===== config.mk =====
export PLATFORM = asap7
export DESIGN_NAME = mc_ctrl
export DESIGN_NICKNAME = d
export VERILOG_FILES = /design/src/rtl/mc_ctrl.sv
export SDC_FILE = /design/constraint.sdc
export NUM_CORES = 1
export LEC_CHECK = 0
export ABC_CLOCK_PERIOD_IN_PS = 290
export BUFFER_PORTS_ARGS = -buffer_cell BUFx2_ASAP7_75t_R
export CAP_MARGIN = 20
export CELL_PAD_IN_SITES_DETAIL_PLACEMENT = 1
export CELL_PAD_IN_SITES_GLOBAL_PLACEMENT = 1
export CORE_ASPECT_RATIO = 1.25
export CORE_MARGIN = 1
export CORE_UTILIZATION = 36
export CORNER = TC
export CTS_CLUSTER_DIAMETER = 30
export CTS_CLUSTER_SIZE = 10
export DETAILED_ROUTE_END_ITERATION = 8
export PLACE_DENSITY_LB_ADDON = 0.1
export SYNTH_ARGS = -nofsm -noshare
export SYNTH_HDL_FRONTEND = slang
export SYNTH_SLANG_ARGS = --single-unit

===== constraint.sdc =====
# times in ps, capacitances in fF
create_clock -name clk -period 290 [get_ports clk]
set_input_delay 14.5 -clock clk [delete_from_list [all_inputs] [get_ports clk]]
set_output_delay 14.5 -clock clk [all_outputs]
set_load 3 [all_outputs]

===== src/rtl/mc_ctrl.sv =====
// Multi-cycle main control FSM for the MIPS32 datapath: fetch, decode and per-opcode
// sequencing of the shared ALU, memory port, IR, PC and register file.
module mc_ctrl (
  input  logic       clk,
  input  logic       rst_n,
  input  logic [5:0] opcode,
  input  logic       zero,
  input  logic       mem_ready,
  output logic       mem_req,
  output logic       iord,
  output logic       mem_write,
  output logic       ir_write,
  output logic       pc_en,
  output logic [1:0] pc_src,
  output logic [1:0] alu_op,
  output logic       alu_src_a,
  output logic [1:0] alu_src_b,
  output logic       reg_dst,
  output logic       mem_to_reg,
  output logic       reg_write,
  output logic       instr_done,
  output logic       illegal
);

  localparam logic [5:0] OpR    = 6'b000000;
  localparam logic [5:0] OpLw   = 6'b100011;
  localparam logic [5:0] OpSw   = 6'b101011;
  localparam logic [5:0] OpBeq  = 6'b000100;
  localparam logic [5:0] OpJ    = 6'b000010;
  localparam logic [5:0] OpAddi = 6'b001000;

  typedef enum logic [3:0] {
    StRst, StFetch, StDecode, StMemAdr, StMemRd, StMemWb, StMemWr,
    StExec, StAluWb, StBranch, StJump, StAddiEx, StAddiWb
  } state_e;

  state_e state_q, state_d;
  // Opcode is only valid in DECODE, so remember load-vs-store for MEMADR.
  logic   is_store_q, is_store_d;

  always_ff @(posedge clk) begin
    if (!rst_n) begin
      state_q    <= StRst;
      is_store_q <= 1'b0;
    end else begin
      state_q    <= state_d;
      is_store_q <= is_store_d;
    end
  end

  always_comb begin
    state_d    = state_q;
    is_store_d = is_store_q;
    case (state_q)
      StRst:    state_d = StFetch;
      StFetch:  if (mem_ready) state_d = StDecode;
      StDecode: begin
        is_store_d = (opcode == OpSw);
        case (opcode)
          OpR:         state_d = StExec;
          OpLw, OpSw:  state_d = StMemAdr;
          OpBeq:       state_d = StBranch;
          OpJ:         state_d = StJump;
          OpAddi:      state_d = StAddiEx;
          default:     state_d = StFetch;
        endcase
      end
      StMemAdr: state_d = is_store_q ? StMemWr : StMemRd;
      StMemRd:  if (mem_ready) state_d = StMemWb;
      StMemWr:  if (mem_ready) state_d = StFetch;
      StExec:   state_d = StAluWb;
      StAddiEx: state_d = StAddiWb;
      StMemWb, StAluWb, StBranch, StJump, StAddiWb: state_d = StFetch;
      default:  state_d = StRst;
    endcase
  end

  always_comb begin
    mem_req    = 1'b0;
    iord       = 1'b0;
    mem_write  = 1'b0;
    ir_write   = 1'b0;
    pc_en      = 1'b0;
    pc_src     = 2'b00;
    alu_op     = 2'b00;
    alu_src_a  = 1'b0;
    alu_src_b  = 2'b00;
    reg_dst    = 1'b0;
    mem_to_reg = 1'b0;
    reg_write  = 1'b0;
    instr_done = 1'b0;
    illegal    = 1'b0;
    case (state_q)
      StFetch: begin
        mem_req   = 1'b1;
        alu_src_b = 2'b01;
        ir_write  = mem_ready;
        pc_en     = mem_ready;
      end
      StDecode: begin
        alu_src_b = 2'b11;
        illegal   = !(opcode inside {OpR, OpLw, OpSw, OpBeq, OpJ, OpAddi});
      end
      StMemAdr, StAddiEx: begin
        alu_src_a = 1'b1;
        alu_src_b = 2'b10;
      end
      StMemRd: begin
        mem_req = 1'b1;
        iord    = 1'b1;
      end
      StMemWb: begin
        reg_write  = 1'b1;
        mem_to_reg = 1'b1;
        instr_done = 1'b1;
      end
      StMemWr: begin
        mem_req    = 1'b1;
        iord       = 1'b1;
        mem_write  = 1'b1;
        instr_done = mem_ready;
      end
      StExec: begin
        alu_src_a = 1'b1;
        alu_op    = 2'b10;
      end
      StAluWb: begin
        reg_write  = 1'b1;
        reg_dst    = 1'b1;
        instr_done = 1'b1;
      end
      StBranch: begin
        alu_src_a  = 1'b1;
        alu_op     = 2'b01;
        pc_src     = 2'b01;
        pc_en      = zero;
        instr_done = 1'b1;
      end
      StJump: begin
        pc_src     = 2'b10;
        pc_en      = 1'b1;
        instr_done = 1'b1;
      end
      StAddiWb: begin
        reg_write  = 1'b1;
        instr_done = 1'b1;
      end
      default: ;
    endcase
  end

endmodule


==> flow_metrics.tcl, run 1 <==
set metrics [dict create \
    slowest_delay_ps 80 \
    maxCapViolations 0 \
    synth_seq_cells 5 \
    setup_viol 0 \
    avgViaCountPerCell 5.91 \
    cp-end-kind "primary output" \
    drive_gt1_frac 0.611 \
    cts_max_path_buffers 2 \
    slew_headroom 0.753 \
    vias 904 \
    yosysUniqueCellTypes 28 \
    grt_usage 0.0571 \
    fin_crit_sh 0.933 \
    setup_ws_ps 19.3 \
    numCtsBuffers 3 \
    crit_type "flop to primary output" \
    syn_inst 85 \
    io_pins 27 \
    powerDensity_nw_per_um2 19200 \
    fp.dieH_um 7.71 \
    cts_root_buf "BUFx2" \
    h-tree-depth 1 \
    cts.sinks 5 \
    final-max-slew-violation-count 0 \
    status "finished, final reports clean" \
    fin_setup_tns_ps 0 \
    drtIter0Drc 2 \
    layout.nets 124 \
    rsz0062_at_grt "false" \
    p_leak_nw 11.8 \
    arrival_ps 256 \
    cts_resized 0 \
    cts_hold_buf 0 \
    cp_max_fo 8 \
    skew_ps 1.82 \
    hold_violations 0 \
    p_total_mw 0.239 \
    numPortBuffers 26 \
    crit_family "simple AND/OR/NAND/NOR gates" \
    max_freq_mhz 3690 \
    path_buf_inv 1 \
    dp_slack_ps 55.3 \
    rows 20 \
    ir_worst_vdd_mv 6.67 \
    post-route-drc-count 0 \
    crit_chain "AND2x4 > AND3x2 > AND2x2 > AO221x1 > BUFx2" \
    grt_max_degree 11 \
    start_util 0.383 \
    critPathRequiredTime_ps 276 \
    tightestPinTransition_ps 78.9 \
    syn_area_um2 9.39 \
    first_global_vias 899 \
    multi_input_area_um2 6.75 \
    hp-class "input pin to flop" \
    synth.area.top_cells "DFFHQNx1 (16%), AND2x2 (10%), OA21x2 (8.7%)" \
    cts_setup_buffers 0 \
    yosys.area.top_type_share 0.155 \
    insertion_delay_ps 36 \
    cts_tree "done" \
    ys_seq_area_frac 0.155 \
    grt_pass1_wl_um 370 \
    area_delta_synth_final_pct 32.3 \
    drt_first_pass_iters 2 \
    synth_fp_nets 95 \
    wl_um 222 \
    avgSynthCellArea_um2 0.110 \
    synth_largest_area_cell "DFFHQNx1" \
    insertedDiodeCount 0 \
    hpwl_um 185 \
    chipWidth_um 6.57 \
    grt_overflow 0 \
    yosys_warnings 1 \
    min_period_ps 271 \
    worst_setup_path_start_kind "flop" \
    wl_per_cell_um 1.45 \
    seq_area_um2 1.46 \
    ant_nets 0 \
    gp_congestion 0.475 \
    cts.clk_slew.worst_paths_ps 13 \
    cp_slowest_cell "DFFHQNx1" \
    fillers 199 \
    die_area_um2 50.6 \
    core_area_um2 24.5 \
]
-- per-stage QoR --
stage          utilization  hold WS (ps)  cells  instance area [µm²]
2_1_floorplan            -          17.6     85                 9.39
5_1_grt              0.507          1.28    153                 12.4
6_report             0.507          1.92    153                 12.4
3_5_place_dp         0.495          40.5    149                 12.1
3_3_place_gp         0.495          40.9    149                 12.1
4_1_cts              0.507          1.54    153                 12.4
-- power breakdown --
| part | internal [mW] | total, mW | switching [mW] | leakage (nW) |
|---|---|---|---|---|
| combinational | 0.0825 | 0.177 | 0.0943 | 10.4 |
| sequential | 0.0324 | 0.0400 | 0.00765 | 1.12 |
| clock | 0.0138 | 0.0221 | 0.00835 | 0.273 |
| total | 0.129 | 0.239 | 0.110 | 11.8 |
-- final cells by class --
cell class	count	share of cell area
Multi-Input combinational cell	63	0.543
Sequential cell	5	0.117
Clock buffer	4	0.0235
Inverter	12	0.0481
Tap cell	40	0.0939
Timing Repair Buffer	29	0.174
-- synth_stat cells --
cell type,n
AND2x2,11
INVx1,9
AND3x1,8
OA21x2,8
OA211x2,6
DFFHQNx1,5
AO21x1,3
BUFx6f,3
AND5x1,2
AOI211x1,2
AOI21x1,2
AOI22x1,2
BUFx2,2
INVx3,2
MAJx2,2
NAND2x1,2
OAI21x1,2
OR2x2,2
OR4x1,2
OR5x1,2
AND2x4,1
AND3x2,1
AO221x1,1
AO22x1,1
INVx2,1
NOR2x1,1
NOR2x2,1
XOR2x2,1
-- final timing paths --
check,from,slack [ps],to,depth (start not counted)
max,state_q[3]$_SDFFE_PN0P_,19,pc_en,5
min,rst_n,2,is_store_q$_SDFFE_PN0P_,2
max reg2reg,state_q[3]$_SDFFE_PN0P_,60,state_q[3]$_SDFFE_PN0P_,4
min reg2reg,is_store_q$_SDFFE_PN0P_,80,is_store_q$_SDFFE_PN0P_,2
-- sequential cells by signal (all words and copies together), names as in the netlist --
register / count
state_q: 4
is_store_q: 1
-- layout by cell type, fill, tap and decap left out --
cell / synthesis / final
AND2x2: 11 / 11
AND2x4: 1 / 1
AND3x1: 8 / 8
AND3x2: 1 / 1
AND5x1: 2 / 2
AO21x1: 3 / 3
AO221x1: 1 / 1
AO22x1: 1 / 1
AOI211x1: 2 / 2
AOI21x1: 2 / 2
AOI22x1: 2 / 2
BUFx2: 2 / 30
BUFx3: 0 / 3
DFFHQNx1: 5 / 5
INVx1: 9 / 9
INVx2: 1 / 1
INVx3: 2 / 2
MAJx2: 2 / 2
NAND2x1: 2 / 2
NOR2x1: 1 / 1
NOR2x2: 1 / 1
OA211x2: 6 / 6
OA21x2: 8 / 8
OAI21x1: 2 / 2
OR2x2: 2 / 2
OR4x1: 2 / 2
OR5x1: 2 / 2
XOR2x2: 1 / 1
-- routing by layer --
metal / global-route usage / wire [µm] / vias to the layer above
M1: - / - / 360
M2: 0.115 / 78 / 472
M3: 0.119 / 111 / 50
M4: 0.0143 / 15 / 22
M5: 0.0288 / 16 / 0
M6: 0 / 0 / 0
M7: 0 / 0 / -
-- worst reg2reg max path: stages (launching register included) --
cell      delay [ps]
DFFHQNx1          83
AND2x4            33
AND3x1            34
AND5x1            43
OA211x2           27
-- kinds of logic (layout without fill, tap and decap cells) --
| family | after synthesis | after routing | share of synthesized area |
|---|---|---|---|
| simple gates | 33 | 33 | 0.337 |
| fa+ha+maj | 2 | 2 | 0.0280 |
| xor+xnor | 1 | 1 | 0.0171 |
| flops | 5 | 5 | 0.155 |
| compound gates | 27 | 27 | 0.337 |
| buf+inv | 17 | 45 | 0.126 |
Power figures use the tool's default switching activity.
==> run 2: changes to the inputs <==
- PLACE_DENSITY: unset -> 0.88
- PLACE_DENSITY_LB_ADDON: 0.1 -> unset
==> flow_metrics.tcl, run 2 (same netlist as run 1, synthesis figures left out) <==
set metrics [dict create \
    status "finished, final reports clean" \
    cts_setup_buffers 0 \
    crit_type "flop to primary output" \
    cts_root_buf "BUFx2" \
    max_freq_mhz 3700 \
    die_area_um2 50.6 \
    p_leak_nw 11.9 \
    wl_per_cell_um 1.56 \
    reg_top3 "state_q x4, is_store_q x1" \
    chipWidth_um 6.57 \
    critPathRequiredTime_ps 276 \
    min_to "is_store_q$_SDFFE_PN0P_" \
    r2r_end "state_q[3]$_SDFFE_PN0P_" \
    route.m3.wl_um 120 \
    hold_path.startpoint "rst_n" \
    wl_um 241 \
    gp_congestion 0.492 \
    area_delta_synth_final_pct 33.1 \
    cts.clk_slew.worst_paths_ps 13 \
    final_area_um2 12.5 \
    r2r_slack_ps 62 \
    ant_nets 0 \
    grt_max_degree 10 \
    vias 884 \
    numCtsBuffers 3 \
    start_util 0.383 \
    worst_setup_path_start_kind "flop" \
    slew_headroom 0.764 \
    maxCapViolations 0 \
    avgViaCountPerCell 5.74 \
    io_pins 27 \
    fin_crit_sh 0.932 \
    layout.cells.most_common_list "BUFx2 (31), AND2x2 (11), INVx1 (9)" \
    rows 20 \
    wl_m2_um 91 \
    hp-class "input pin to flop" \
    clockPowerShare 0.095 \
    numPortBuffers 26 \
    dpl-instance-area_um2 12.1 \
    insertedDiodeCount 0 \
    layout.nets 125 \
    arrival_ps 256 \
    maxUsedRoutingLayer "M5" \
    hold_violations 0 \
    final-max-slew-violation-count 0 \
    fin_setup_tns_ps 0 \
    tightestPinTransition_ps 75.5 \
    grt_pass1_wl_um 393 \
    setup_viol 0 \
    grt_overflow 0 \
    p_comb_frac 0.725 \
    dr_wl_m4_um 22 \
    layoutNonFillerInstCount 154 \
    cts_max_path_buffers 2 \
    power_frac_seq 0.180 \
    cts_tree "done" \
    cp_max_fo 8 \
    largest_reg_flops 4 \
    grt_usage 0.0615 \
    ir_worst_vdd_mv 6.42 \
    hold_depth 3 \
    final_common_cell "BUFx2" \
    post-route-drc-count 0 \
    cp-end-kind "primary output" \
    hpwl_um 202 \
    fp.dieH_um 7.71 \
    dpl.cell_count 149 \
    cts.sinks 5 \
    powerDensity_nw_per_um2 19300 \
    rsz0062_at_grt "false" \
    drtIter0Drc 9 \
    reg2reg_depth 4 \
    drt_first_pass_iters 2 \
    p_switching_mw 0.112 \
    insertion_delay_ps 37 \
    min_period_ps 270 \
    fin_hold_ws_ps 18.2 \
    switching_share 0.465 \
    core_area_um2 24.5 \
    p_int_mw 0.129 \
    drive_gt1_frac 0.614 \
    skew_ps 1.38 \
    cts_resized 0 \
    h-tree-depth 1 \
    final_util 0.510 \
    reg2reg_from "state_q[3]$_SDFFE_PN0P_" \
    regMostFlops "state_q" \
    first_global_vias 893 \
]
## run 2: worst max-delay path by stage
| stage | from | endpoint | slack (ps) | depth (start not counted) |
|---|---|---|---|---|
| global placement | state_q[3]$_SDFFE_PN0P_ | state_q[3]$_SDFFE_PN0P_ | 61 | 4 |
| detailed placement | state_q[3]$_SDFFE_PN0P_ | state_q[3]$_SDFFE_PN0P_ | 57 | 4 |
| finish | state_q[3]$_SDFFE_PN0P_ | illegal | 20 | 5 |
| global route | state_q[1]$_SDFFE_PN0P_ | pc_en | 10 | 5 |
| CTS | state_q[3]$_SDFFE_PN0P_ | illegal | 19 | 5 |
| floorplan | state_q[3]$_SDFFE_PN0P_ | state_q[3]$_SDFFE_PN0P_ | 66 | 4 |
## run 2: metrics by stage
step / setup slack (ps) / power [mW]
after floorplan: 65.6 / 0.188
after global placement: 60.8 / 0.218
after detailed placement: 57.1 / 0.219
after CTS: 19.1 / 0.243
after global routing: 9.70 / 0.252
final: 19.8 / 0.241
## run 2: repair_timing
action	4_1_cts	5_1_grt
setup endpoints to repair	0	0
hold buffers	0	1
endpoints found under the hold margin	0	1
## run 2: power groups by stage
stage                     clock (mW)  combinational, mW  sequential, mW
after global routing          0.0246              0.183          0.0442
final                         0.0229              0.175          0.0435
after floorplan                    0              0.150          0.0385
after global placement             0              0.174          0.0440
after CTS                     0.0231              0.176          0.0436
after detailed placement           0              0.176          0.0438
## run 2: critical path, stage by stage, from the launching register on
cell and delay, ps:
DFFHQNx1 81, AND2x4 32, AND3x1 33, OA21x2 27
OA21x2 21, BUFx2 23
## run 2: per-layer routing
layer / track usage / vias up
M2: 0.119 / 463
M6: 0 / 0
M1: - / 362
M4: 0.0345 / 15
M3: 0.129 / 44
M7: 0 / -
M5: 0.0169 / 0
## run 2: layout make-up
| type | count | area [µm²] |
|---|---|---|
| Tap cell | 40 | 1.17 |
| Timing Repair Buffer | 30 | 2.23 |
| Multi-Input combinational cell | 63 | 6.75 |
| Clock buffer | 4 | 0.292 |
| Sequential cell | 5 | 1.46 |
| Fill cell | 202 | 12.0 |
| Inverter | 12 | 0.598 |
